### config.mk
export PLATFORM = ihp-sg13g2
export DESIGN_NAME = frame_scheduler
export DESIGN_NICKNAME = d
export VERILOG_FILES = /design/src/rtl/frame_scheduler.sv
export SDC_FILE = /design/constraint.sdc
export NUM_CORES = 1
export LEC_CHECK = 0
export BUFFER_PORTS_ARGS = -buffer_cell sg13g2_buf_4
export CAP_MARGIN = 20
export CELL_PAD_IN_SITES_DETAIL_PLACEMENT = 0
export CELL_PAD_IN_SITES_GLOBAL_PLACEMENT = 1
export CORE_MARGIN = 17
export CORE_UTILIZATION = 28
export DETAILED_ROUTE_END_ITERATION = 8
export GPL_TIMING_DRIVEN = 0
export HOLD_SLACK_MARGIN = 0.15
export PLACE_DENSITY_LB_ADDON = 0.1
export REMOVE_ABC_BUFFERS = 1
export SYNTH_ARGS = -nofsm -noshare
export SYNTH_HDL_FRONTEND = slang
export SYNTH_SLANG_ARGS = --single-unit
export TNS_END_PERCENT = 100
### constraint.sdc
create_clock -name i_Clk -period 3.1 [get_ports i_Clk]
set_input_delay 0.31 -clock i_Clk [delete_from_list [all_inputs] [get_ports i_Clk]]
set_output_delay 0.31 -clock i_Clk [all_outputs]
set_load 0.01 [all_outputs]
### src/rtl/frame_scheduler.sv
`timescale 1ns/1ps
// frame_scheduler: every p_DIVIDER vblank rising edges, runs start/done with each client in fixed order (optional FRAME_SCHED_TIMEOUT_EN).
// Latency: o_Start[0] is high the cycle after the vblank edge is sampled; each sampled done -> next start one cycle later.
// Backpressure: WAIT holds until i_Done[k]; with FRAME_SCHED_TIMEOUT_EN a silent client is skipped after p_TIMEOUT cycles.
module frame_scheduler #(
    parameter int p_CLIENTS = 4,
    parameter int p_DIVIDER = 1,
    parameter int p_TIMEOUT = 255
) (
    input  logic                 i_Clk,
    input  logic                 i_Rst_n,
    input  logic                 i_VBlank,
    input  logic                 i_Enable,
    input  logic                 i_ClearErr,
    input  logic [p_CLIENTS-1:0] i_Done,
    output logic [p_CLIENTS-1:0] o_Start,
    output logic                 o_Busy,
    output logic                 o_FrameTick,
    output logic                 o_Overrun,
    output logic                 o_Timeout,
    output logic [15:0]          o_FrameCount
);

    typedef enum logic [1:0] {S_IDLE, S_ISSUE, S_WAIT, S_FINISH} state_t;

    localparam logic [2:0] LAST_K   = 3'(p_CLIENTS - 1);
    localparam logic [7:0] DIV_LAST = 8'(p_DIVIDER - 1);

    state_t               state, state_nxt;
    logic [2:0]           k, k_nxt;
    logic [7:0]           div_cnt, div_cnt_nxt;
    logic                 v_q;
    logic                 vb_edge, count_edge, trigger;
    logic                 done_k, tmo_expired;
    logic [p_CLIENTS-1:0] start_nxt;

    assign vb_edge    = i_VBlank & ~v_q;
    assign count_edge = (state == S_IDLE) & i_Enable & vb_edge;
    assign trigger    = count_edge & (div_cnt == DIV_LAST);

    // Only the current client's done bit matters; the others are ignored.
    always_comb begin
        done_k = 1'b0;
        for (int i = 0; i < p_CLIENTS; i++) begin
            if (k == 3'(i)) done_k = i_Done[i];
        end
    end

`ifdef FRAME_SCHED_TIMEOUT_EN
    localparam logic [15:0] TMO = 16'(p_TIMEOUT);

    logic [15:0] tmo_cnt;
    logic        tmo_reach;

    // The pulse fires when the count reaches p_TIMEOUT; the FSM advances on the following cycle.
    assign tmo_reach   = (state == S_WAIT) && !done_k && (tmo_cnt == TMO - 16'd1);
    assign tmo_expired = (state == S_WAIT) && (tmo_cnt == TMO);

    always_ff @(posedge i_Clk or negedge i_Rst_n) begin
        if (!i_Rst_n) begin
            tmo_cnt   <= '0;
            o_Timeout <= 1'b0;
        end else begin
            o_Timeout <= tmo_reach;
            if (state != S_WAIT)
                tmo_cnt <= '0;
            else if (tmo_cnt != TMO)
                tmo_cnt <= tmo_cnt + 16'd1;
        end
    end
`else
    assign tmo_expired = 1'b0;
    assign o_Timeout   = 1'b0;
`endif

    always_comb begin
        state_nxt   = state;
        k_nxt       = k;
        div_cnt_nxt = div_cnt;
        start_nxt   = '0;
        if (count_edge) div_cnt_nxt = trigger ? 8'd0 : div_cnt + 8'd1;
        case (state)
            S_IDLE: begin
                if (trigger) begin
                    state_nxt = S_ISSUE;
                    k_nxt     = 3'd0;
                end
            end
            S_ISSUE: state_nxt = S_WAIT;
            S_WAIT: begin
                if (done_k || tmo_expired) begin
                    if (k == LAST_K) begin
                        state_nxt = S_FINISH;
                    end else begin
                        k_nxt     = k + 3'd1;
                        state_nxt = S_ISSUE;
                    end
                end
            end
            S_FINISH: state_nxt = S_IDLE;
            default:  state_nxt = S_IDLE;
        endcase
        for (int i = 0; i < p_CLIENTS; i++) begin
            start_nxt[i] = (state_nxt == S_ISSUE) && (k_nxt == 3'(i));
        end
    end

    // v_q resets high so a reset released inside vblank does not look like an edge.
    always_ff @(posedge i_Clk or negedge i_Rst_n) begin
        if (!i_Rst_n) begin
            state   <= S_IDLE;
            k       <= 3'd0;
            div_cnt <= 8'd0;
            v_q     <= 1'b1;
        end else begin
            state   <= state_nxt;
            k       <= k_nxt;
            div_cnt <= div_cnt_nxt;
            v_q     <= i_VBlank;
        end
    end

    always_ff @(posedge i_Clk or negedge i_Rst_n) begin
        if (!i_Rst_n) begin
            o_Start      <= '0;
            o_Busy       <= 1'b0;
            o_FrameTick  <= 1'b0;
            o_FrameCount <= 16'd0;
            o_Overrun    <= 1'b0;
        end else begin
            o_Start     <= start_nxt;
            o_Busy      <= (state_nxt != S_IDLE);
            o_FrameTick <= (state_nxt == S_FINISH);
            if (state_nxt == S_FINISH) o_FrameCount <= o_FrameCount + 16'd1;
            o_Overrun   <= (~i_VBlank & o_Busy) | (o_Overrun & ~i_ClearErr);
        end
    end

endmodule

; ---- Word-level counts from Yosys, hierarchy flattened
; Index checks and enable logic that the tools add are counted.
[classes]
add_sub_neg = 3
reduce_logical = 9
n_bitwise = 10
n_eq_ne = 11
muxes = 13
[ops]
columns = operator, count
row1 = 16-bit by 1-bit adder with 16-bit output (second input constant), 1
row2 = 3-bit by 2-bit equality test with 1-bit output (second input constant), 4
row3 = 3-bit two-way mux, 3
row4 = 8-bit by 1-bit adder with 8-bit output (second input constant), 1
row5 = 8-bit logical NOT, 1
row6 = 8-bit two-way mux, 1
row7 = 2-bit case mux with 4 select lines, 1
row8 = 1-bit bitwise AND, 6
row9 = 2-bit equality test (second input constant), 3
row10 = 3-bit by 1-bit equality test with 1-bit output (second input constant), 2
row11 = 3-bit logical NOT, 2
row12 = 2-bit two-way mux, 3
row13 = 3-bit case mux with 2 select lines, 1
row14 = 2-bit by 1-bit equality test with 1-bit output (second input constant), 2
row15 = 1-bit logical AND, 4
row16 = 1-bit two-way mux, 4
row17 = 3-bit by 1-bit adder with 3-bit output (second input constant), 1
row18 = 1-bit NOT, 3
row19 = 2-bit logical NOT, 1
row20 = 2-bit nonzero test, 1
row21 = 1-bit bitwise OR, 1
[word_totals]
output_inout_bits = 24
wordCells = 55
reg_bits = 37

; ---- Depth between registers and ports, before layout
; Gate-level depths: netlist of the first run.
[logic_depth]
ltp_word = 9
ltp_mapped = 6
mapped_depth_nobuf = 5

; ---- Worst setup path before layout of the first run
; OpenSTA, ideal clock, no wires.
[synth_timing]
kind = input-to-reg
from = input i_VBlank
to = register o_FrameCount[11]
slack_ns = 1.868
path_stages = 6
arrival_ns = 1.104
t_required_ns = 2.972
path_cell_list = inv_4 > nor4_2 > a21oi_2 > buf_4 > nor4_2 > xnor2_1
[synth_between]
elab_chain_len = 6
[synth_lines]
columns = item, line_no
row1 = "start, declared", 12  ; input logic i_VBlank,
row2 = 1-bit bitwise AND, 37  ; assign vb_edge = i_VBlank & ~v_q;
row3 = 1-bit bitwise AND, 38  ; assign count_edge = (state == S_IDLE) & i_Enable & vb_edge;
row4 = 1-bit bitwise AND, 39  ; assign trigger = count_edge & (div_cnt == DIV_LAST);
row5 = 2-bit two-way mux, 84  ; if (trigger) begin
row6 = 2-bit case mux with 4 select lines, 82  ; case (state)
row7 = 2-bit equality test, 134  ; if (state_nxt == S_FINISH) o_FrameCount <= o_FrameCount + 16'd1;
row8 = "end signal, assigned", 134
row9 = "end, declared", 21  ; output logic [15:0] o_FrameCount
; Every way passes these cells.
; A chain may end at the register's enable or synchronous reset.

; ---- Final worst setup path of the first run
[layout_timing]
from = register k[0]
to = register o_FrameCount[10]
[layout_between]
elab_chain_len = 8
word_cells_on_any_way = 12
classes_between = eq/ne (4) / mux (7) / reduce/logical (1)
[layout_lines]
columns = item, line_no
row1 = "start, declared", 30  ; logic [2:0] k, k_nxt;
row2 = "start signal, assigned", 117  ; k <= k_nxt;
row3 = 3-bit logical NOT, 45  ; if (k == 3'(i)) done_k = i_Done[i];
row4 = 1-bit two-way mux (4 in series), 45
row5 = 2-bit two-way mux (*), 91  ; if (done_k || tmo_expired) begin
row6 = 2-bit case mux with 4 select lines (*), 82
row7 = 2-bit equality test (*), 134
; Mark *: on every way between the ends. The rest lies on a longest branch, timed or not.

==> results of run 1 <==
-- where the power goes --
group / switching, mW / internal, mW
clock: 0.107 / 0.109
sequential: 0.000320 / 0.626
combinational: 0.00987 / 0.00861
total: 0.117 / 0.743
-- layout by cell type (no fill, tap or decap), types with 2 or more instances in the layout --
cell type,count
sg13g2_nand2b_1,3
sg13g2_or2_1,2
sg13g2_nor4_1,10
sg13g2_dfrbpq_1,37
sg13g2_nor3_1,5
sg13g2_a21oi_1,2
sg13g2_mux2_2,2
sg13g2_nor2_1,7
sg13g2_nor2b_1,4
sg13g2_nor4_2,3
sg13g2_inv_1,13
sg13g2_nand3_1,4
sg13g2_and2_1,4
sg13g2_nand2_1,11
sg13g2_xnor2_1,12
sg13g2_and3_1,2
sg13g2_nand4_1,5
sg13g2_xor2_1,11
sg13g2_buf_4,40
sg13g2_buf_1,12
-- per-layer routing --
metal | vias to the layer above | share of wire, % | track usage, %
Metal2 | 532 | 53 | 9.64
Metal3 | 2 | 47 | 6.41
Metal5 | - | 0 | 0
Metal1 | 628 | - | -
Metal4 | 0 | 0.30 | 0
-- cells by family after synthesis --
family,after synthesis,share of synthesized area (%)
simple gates,62,20.2
compound gates,6,2.27
buf+inv,16,4.12
mux,3,2.57
xor+xnor,23,11.0
other cells,1,0.239
flops,37,59.6
-- state kept, by name, summed over array words and instances, names as in the netlist --
register      count
div_cnt           8
k                 3
o_Busy            1
o_FrameCount     16
o_FrameTick       1
o_Overrun         1
o_Start           4
state             2
v_q               1
-- through the flow --
step / hold slack, ns / worst slack (ns)
final: 0.219 / 1.63
after global routing: 0.197 / 1.50
after CTS: 0.209 / 1.60
after detailed placement: 0.273 / 1.51
after global placement: 0.273 / 1.54
after floorplan: 0.261 / 1.83
-- cell type report --
class,instances,area share (%)
Clock inverter,3,0.446
Inverter,11,1.78
Multi-Input combinational cell,94,29.9
Tie cell,1,0.198
Sequential cell,37,49.5
Timing Repair Buffer,43,14.7
Clock buffer,9,3.56
-- final timing paths --
check / start / end / slack, ns
min: i_VBlank / v_q / 0.22
max: k[0] / o_FrameCount[10] / 1.63
max reg2reg: k[0] / o_FrameCount[10] / 1.63
min in group asynchronous: i_Rst_n / v_q / 0.44
max in group asynchronous: i_Rst_n / o_FrameTick / 2.10
min reg2reg: o_FrameCount[15] / o_FrameCount[15] / 0.28
==> PnR_summary.wiki, run 1 <==
{| class="wikitable"
! Metric !! Value
|-
| Worst vdd rail ir drop || 0.00104 V
|-
| Result of the run || completed
|-
| Metal2 routed wirelength after detailed routing || 2680 µm
|-
| Std-Cell Rows || 27
|-
| Largest fanout on the critical path || 8
|-
| Time the final worst path needs with I/O delays and setup || 1.47 ns
|-
| Max-cap violations || 0
|-
| Finished Core Util || 34.6%
|-
| Aggregate global-route resource usage || 3.91%
|-
| Worst min-delay path category || input port to flop
|-
| Top cell by count, worst path || sg13g2_buf_1
|-
| Clk sink count || 37
|-
| Fraction of final layout cells sized beyond drive strength 1 || 24.2%
|-
| Critical path start-end classification || flop to flop
|-
| Post-CTS Setup Inserts || 0
|-
| Wire length of the first global-routing pass || 8120 µm
|-
| Sum of Metal4 wire segment lengths after detailed routing || 15 µm
|-
| Final worst-path cycle share || 47.4%
|-
| Footprint of the multi-input gates || 1100 µm²
|-
| N_taps || 0
|-
| Total Power Consumption || 861 µW
|-
| Count of warnings emitted by yosys || 1
|-
| Setup Total Neg Slack || 0 ns
|-
| Area of the core || 10600 µm²
|-
| Clock transition at the registers of the reported paths || 0.04 ns
|-
| Number of cells traversed by the worst hold path || 2
|-
| CTS Hold Buffers Added || 0
|-
| Area of placed instances || 3520 µm²
|-
| Number of max-fanout violations in the final report || 0
|-
| Half-perimeter wire length after placement || 3860 µm
|-
| Via count of the first global-routing pass || 1301
|-
| Drt first-iter violations || 56
|-
| Clock buffer count from CTS || 9
|-
| Die ar. || 19100 µm²
|-
| Final worst clock skew || 0.00505 ns
|-
| Cell breakdown of the critical path || mux2_2 > a221oi_1 > nor3_2 > buf_1 > buf_1 > nor4_1 > xor2_1
|-
| Top FF cell, synth || sg13g2_dfrbpq_1
|-
| Number of cells on the critical path || 7
|-
| Worst max-slew margin expressed relative to the limit || 87.2%
|-
| Count of H-tree levels built during CTS || 3
|-
| Synth area leader || sg13g2_dfrbpq_1
|-
| Power density of the placed cells || 235 nW/µm²
|-
| Worst EP required || 3.20 ns
|-
| Mean instance size in the synthesized netlist || 20.5 µm²
|-
| Average vias per placed instance || 5.87
|-
| Final Non-Filler Cells || 198
|-
| Top-level port count || 33
|-
| Root Buffer || sg13g2_buf_4
|-
| Number of iterations in the first detailed-routing pass || 4
|-
| Commonest cells in the synthesized netlist || sg13g2_dfrbpq_1 (37), sg13g2_xnor2_1 (12), sg13g2_nand2_1 (11), sg13g2_xor2_1 (11)
|-
| Remaining antenna violation count || 0
|-
| Via count || 1162
|-
| CTS tree || done
|-
| Buffers & Inverters on Critical Path || 2
|-
| Slowest stage cell on the critical path || sg13g2_dfrbpq_1
|-
| PortBufs || 31
|-
| Slowest Stage Delay on Critical Path || 0.25 ns
|-
| Routed WL per cell || 25.5 µm
|-
| Most instantiated library cell after synthesis || sg13g2_dfrbpq_1
|-
| Endpoint class of the critical path || flop
|-
| Post-synth cell types || 30
|-
| Static leakage power || 451 nW
|-
| Cell types occupying the most area after synthesis || sg13g2_dfrbpq_1 (60%), sg13g2_xnor2_1 (5.7%), sg13g2_xor2_1 (5.3%)
|-
| Achievable clock frequency || 0.680 GHz
|-
| Ant diodes || 0
|-
| Remaining global-route overflow || 0
|-
| DIE HEIGHT || 138 µm
|-
| Area occupied by registers || 1810 µm²
|-
| Setup repair after global routing missed its margin || false
|-
| Cells after Synth || 148
|-
| Non-Filler Cell Area, Final || 3670 µm²
|-
| Total DRC errors in the routed layout || 0
|-
| Crit path launch type || flop
|-
| Maximum buffer depth of the clock tree || 2
|-
| Sequential fraction of the synthesis area || 59.6%
|-
| Post-synth top area share || 59.6%
|-
| #FFs+latches synth || 37
|-
| Effective utilization at floorplan || 28.7%
|-
| Nets@finish || 206
|-
| Actual transition at the worst max-transition pin || 0.322 ns
|-
| Wire length on Metal3 || 2350 µm
|-
| Setup violators final || 0
|-
| Max-slew violations || 0
|-
| Die X || 138 µm
|-
| RePlAce Congestion || 0.467
|-
| Cells after DPL || 186
|-
| Largest net degree at the start of global routing || 9
|-
| FF-to-FF path depth || 7
|-
| Critical Path AT || 1.57 ns
|-
| Post-CTS Resized || 0
|-
| Final-layout fill cell count || 675
|-
| Cell family with the largest share of critical-path delay || buffers and inverters
|-
| Clock Latency Late Sink || 0.22 ns
|-
| Aggregate routed wire length || 5040 µm
|-
| Hold Violations, Final || 0
|-
| Cell area after synthesis || 3040 µm²
|-
| Antenna violations before repair || 0
|-
| P&R area growth vs syn || 20.5%
|}
(Power assumes the default switching activity.)
==> run 2, diff against run 1 <==
clock period = 1.4 ns   (was 3.1 ns; I/O delays follow)
==> run 2 against run 1 <==
  * Clock power grew 120%
  * Count of clock-buffer cells in the layout stayed put
  * Hold slack worse by 0.020 ns
  * Final area increased by 5.2%
  * Flip-flop and latch count did not move
  * Non-clock buffer count up 5
  * Global-route usage hardly changed
  * Clock skew rose by 0.00052 ns
  * Via count increased by 1.2%
==> PnR_summary.wiki, run 2 (synthesis results as in run 1) <==
{| class="wikitable"
! Metric !! Value
|-
| Setup repair after global routing missed its margin || false
|-
| Time the final worst path needs with I/O delays and setup || 1.31 ns (-0.159 ns)
|-
| Static leakage power || 441 nW (-2.2%)
|-
| Remaining antenna violation count || 0 (unchanged)
|-
| Half-perimeter wire length after placement || 3860 µm (unchanged)
|-
| Maximum buffer depth of the clock tree || 2 (unchanged)
|-
| Critical path start-end classification || flop to flop
|-
| Aggregate global-route resource usage || 3.95% (+0.031 points)
|-
| Clock transition at the registers of the reported paths || 0.04 ns (about the same)
|-
| PortBufs || 31 (unchanged)
|-
| Worst vdd rail ir drop || 0.00238 V (+130%)
|-
| Remaining global-route overflow || 0 (unchanged)
|-
| P&R area growth vs syn || 26.8%
|-
| Result of the run || completed
|-
| Endpoint class of the critical path || flop
|-
| Critical Path AT || 1.41 ns (-0.16 ns)
|-
| Number of max-fanout violations in the final report || 0 (unchanged)
|-
| Area of placed instances || 3520 µm² (unchanged)
|-
| Clock buffer count from CTS || 9 (unchanged)
|-
| Hold Violations, Final || 0 (unchanged)
|-
| Root Buffer || sg13g2_buf_4
|-
| Max-cap violations || 0 (unchanged)
|-
| Achievable clock frequency || 0.763 GHz (+12%)
|-
| Final worst-path cycle share || 93.6% (+46 points)
|-
| Metal4 usage in global routing || 0% (unchanged)
|-
| Largest net degree at the start of global routing || 9 (unchanged)
|-
| Slowest stage cell on the critical path || sg13g2_dfrbpq_2
|-
| Via count of the first global-routing pass || 1308 (+0.54%)
|-
| Clock Latency Late Sink || 0.22 ns (about the same)
|-
| Setup violators final || 0 (unchanged)
|-
| Pre-CTS setup slack || -0.0822 ns (-1.60 ns)
|-
| DIE HEIGHT || 138 µm (unchanged)
|-
| Final worst clock skew || 0.00557 ns (+0.000519 ns)
|-
| RePlAce Congestion || 0.467 (unchanged)
|-
| Die ar. || 19100 µm² (unchanged)
|-
| Effective utilization at floorplan || 28.7% (unchanged)
|-
| Worst EP required || 1.50 ns (-1.70 ns)
|-
| Worst max-slew margin expressed relative to the limit || 89.1% (+1.9 points)
|-
| Fraction of final layout cells sized beyond drive strength 1 || 32.0% (+7.8 points)
|-
| Register-to-register setup slack || 0.09 ns (-1.54 ns)
|-
| Largest registers in the final layout || o_FrameCount (16), div_cnt (8), o_Start (4)
|-
| Std-Cell Rows || 27 (unchanged)
|-
| Actual transition at the worst max-transition pin || 0.274 ns (-0.0474 ns)
|-
| Number of iterations in the first detailed-routing pass || 3 (-1)
|-
| Aggregate routed wire length || 5180 µm (+2.7%)
|-
| Worst slack on hold paths || 0.198 ns (-0.0205 ns)
|-
| Routed WL per cell || 25.5 µm (+0.21%)
|-
| Count of H-tree levels built during CTS || 3 (unchanged)
|-
| GRT busiest layer || Metal2
|-
| Number of flip-flops in the largest register || 16 (unchanged)
|-
| Buffers & Inverters on Critical Path || 2 (unchanged)
|-
| Nets@finish || 211 (+2.4%)
|-
| Most common library cell in the layout ignoring fill and taps || sg13g2_buf_4
|-
| Fraction of Metal3 tracks used by global routing || 6.44% (+0.037 points)
|-
| Largest fanout on the critical path || 8 (unchanged)
|-
| Antenna violations before repair || 0 (unchanged)
|-
| CTS tree || done
|-
| Die X || 138 µm (unchanged)
|-
| Average vias per placed instance || 5.79 (-1.3%)
|-
| Wire length of the first global-routing pass || 8180 µm (+0.71%)
|-
| Crit path launch type || flop
|-
| Global Route Metal2 Usage || 9.74% (+0.098 points)
|-
| Cell family with the largest share of critical-path delay || buffers and inverters
|-
| Setup slack of the critical path after layout || 0.0896 ns (-1.54 ns)
|-
| Power density of the placed cells || 496 nW/µm² (+110%)
|-
| Worst min-delay path category || input port to flop
|-
| Top-level port count || 33 (unchanged)
|-
| Slowest Stage Delay on Critical Path || 0.22 ns (-0.03 ns)
|-
| Register containing the most flip-flops in the final layout || o_FrameCount
|-
| Area of the core || 10600 µm² (unchanged)
|-
| Non-Filler Cell Area, Final || 3860 µm² (+5.2%)
|-
| Cell breakdown of the critical path || mux2_2 > a221oi_1 > nor3_2 > buf_1 > buf_4 > nor4_2 > xor2_1
|-
| N_taps || 0 (unchanged)
|-
| Total DRC errors in the routed layout || 0 (unchanged)
|-
| Most frequent cells in the layout || sg13g2_buf_4 (45), sg13g2_dfrbpq_1 (36), sg13g2_inv_1 (13)
|-
| Via count || 1176 (+1.2%)
|-
| Clk sink count || 37 (unchanged)
|-
| Drt first-iter violations || 63 (+13%)
|-
| Ant diodes || 0 (unchanged)
|-
| Max-slew violations || 0 (unchanged)
|}
-- run 2: changes by cell type in the layout (fill, tap and decap cells not counted) --
cell / previous run / this run
sg13g2_and2_1: 4 / 3
sg13g2_dlygate4sd3_1: 0 / 2
sg13g2_nor4_2: 3 / 12
sg13g2_dfrbpq_1: 37 / 36
sg13g2_nor4_1: 10 / 1
sg13g2_and3_1: 2 / 1
sg13g2_dfrbpq_2: 0 / 1
sg13g2_buf_1: 12 / 10
sg13g2_buf_4: 40 / 45
sg13g2_and3_2: 0 / 1
sg13g2_and2_2: 0 / 1
-- run 2: power breakdown --
group / switching (mW) / internal [mW] / total [mW]
Sequential: 0.000706 / 1.39 / 1.39
Combinational: 0.0221 / 0.0220 / 0.0441
Clock: 0.240 / 0.242 / 0.482
-- run 2: path summary, 6_finish.rpt --
check / startpoint / endpoint / cells after the start
min in group asynchronous: i_Rst_n / v_q / 2
worst max-delay path: k[0] / o_FrameCount[13] / 7
max in group asynchronous: i_Rst_n / o_FrameTick / 4
worst min-delay path: i_VBlank / div_cnt[0] / 5
worst max register to register: k[0] / o_FrameCount[13] / 7
worst min register to register: o_FrameCount[15] / o_FrameCount[15] / 1
-- run 2: metrics by stage --
step | setup TNS (ns) | instances | util, % | total power [mW]
6_report | 0 | 203 | 36.5 | 1.91
4_1_cts | -0.0156 | 200 | 35.3 | 1.93
5_1_grt | 0 | 203 | 36.5 | 1.98
2_1_floorplan | 0 | 143 | - | 1.41
3_3_place_gp | -0.677 | 174 | 32.4 | 1.44
3_5_place_dp | -0.582 | 186 | 33.2 | 1.44
-- run 2: repair_timing --
action,4_1_cts,5_1_grt
hold buffers,2,0
pin swaps,0,1
setup buffers,0,4
resized for setup,8,12
setup endpoints to repair,12,15
endpoints found under the hold margin,2,0
-- run 2: cell type report --
| class | instances | area [µm²] |
|---|---|---|
| Clock inverter | 3 | 16.3 |
| Inverter | 11 | 65.3 |
| Timing Repair Buffer | 48 | 628 |
| Multi-Input combinational cell | 94 | 1200 |
| Sequential cell | 37 | 1810 |
| Tie cell | 1 | 7.26 |
| Fill cell | 665 | 6720 |
| Clock buffer | 9 | 131 |
-- run 2: tightest hold or removal path: stages --
cell and delay (ns):
sg13g2_buf_4 0.06, sg13g2_inv_4 0.02, sg13g2_nor4_2 0.06, sg13g2_nand2b_1 0.05, sg13g2_o21ai_1 0.05
-- run 2: layer usage --
layer / wire length (µm) / part of all wire, %
Metal5: 0 / 0
Metal4: 5 / 0.096
Metal3: 2350 / 45
Metal2: 2830 / 55
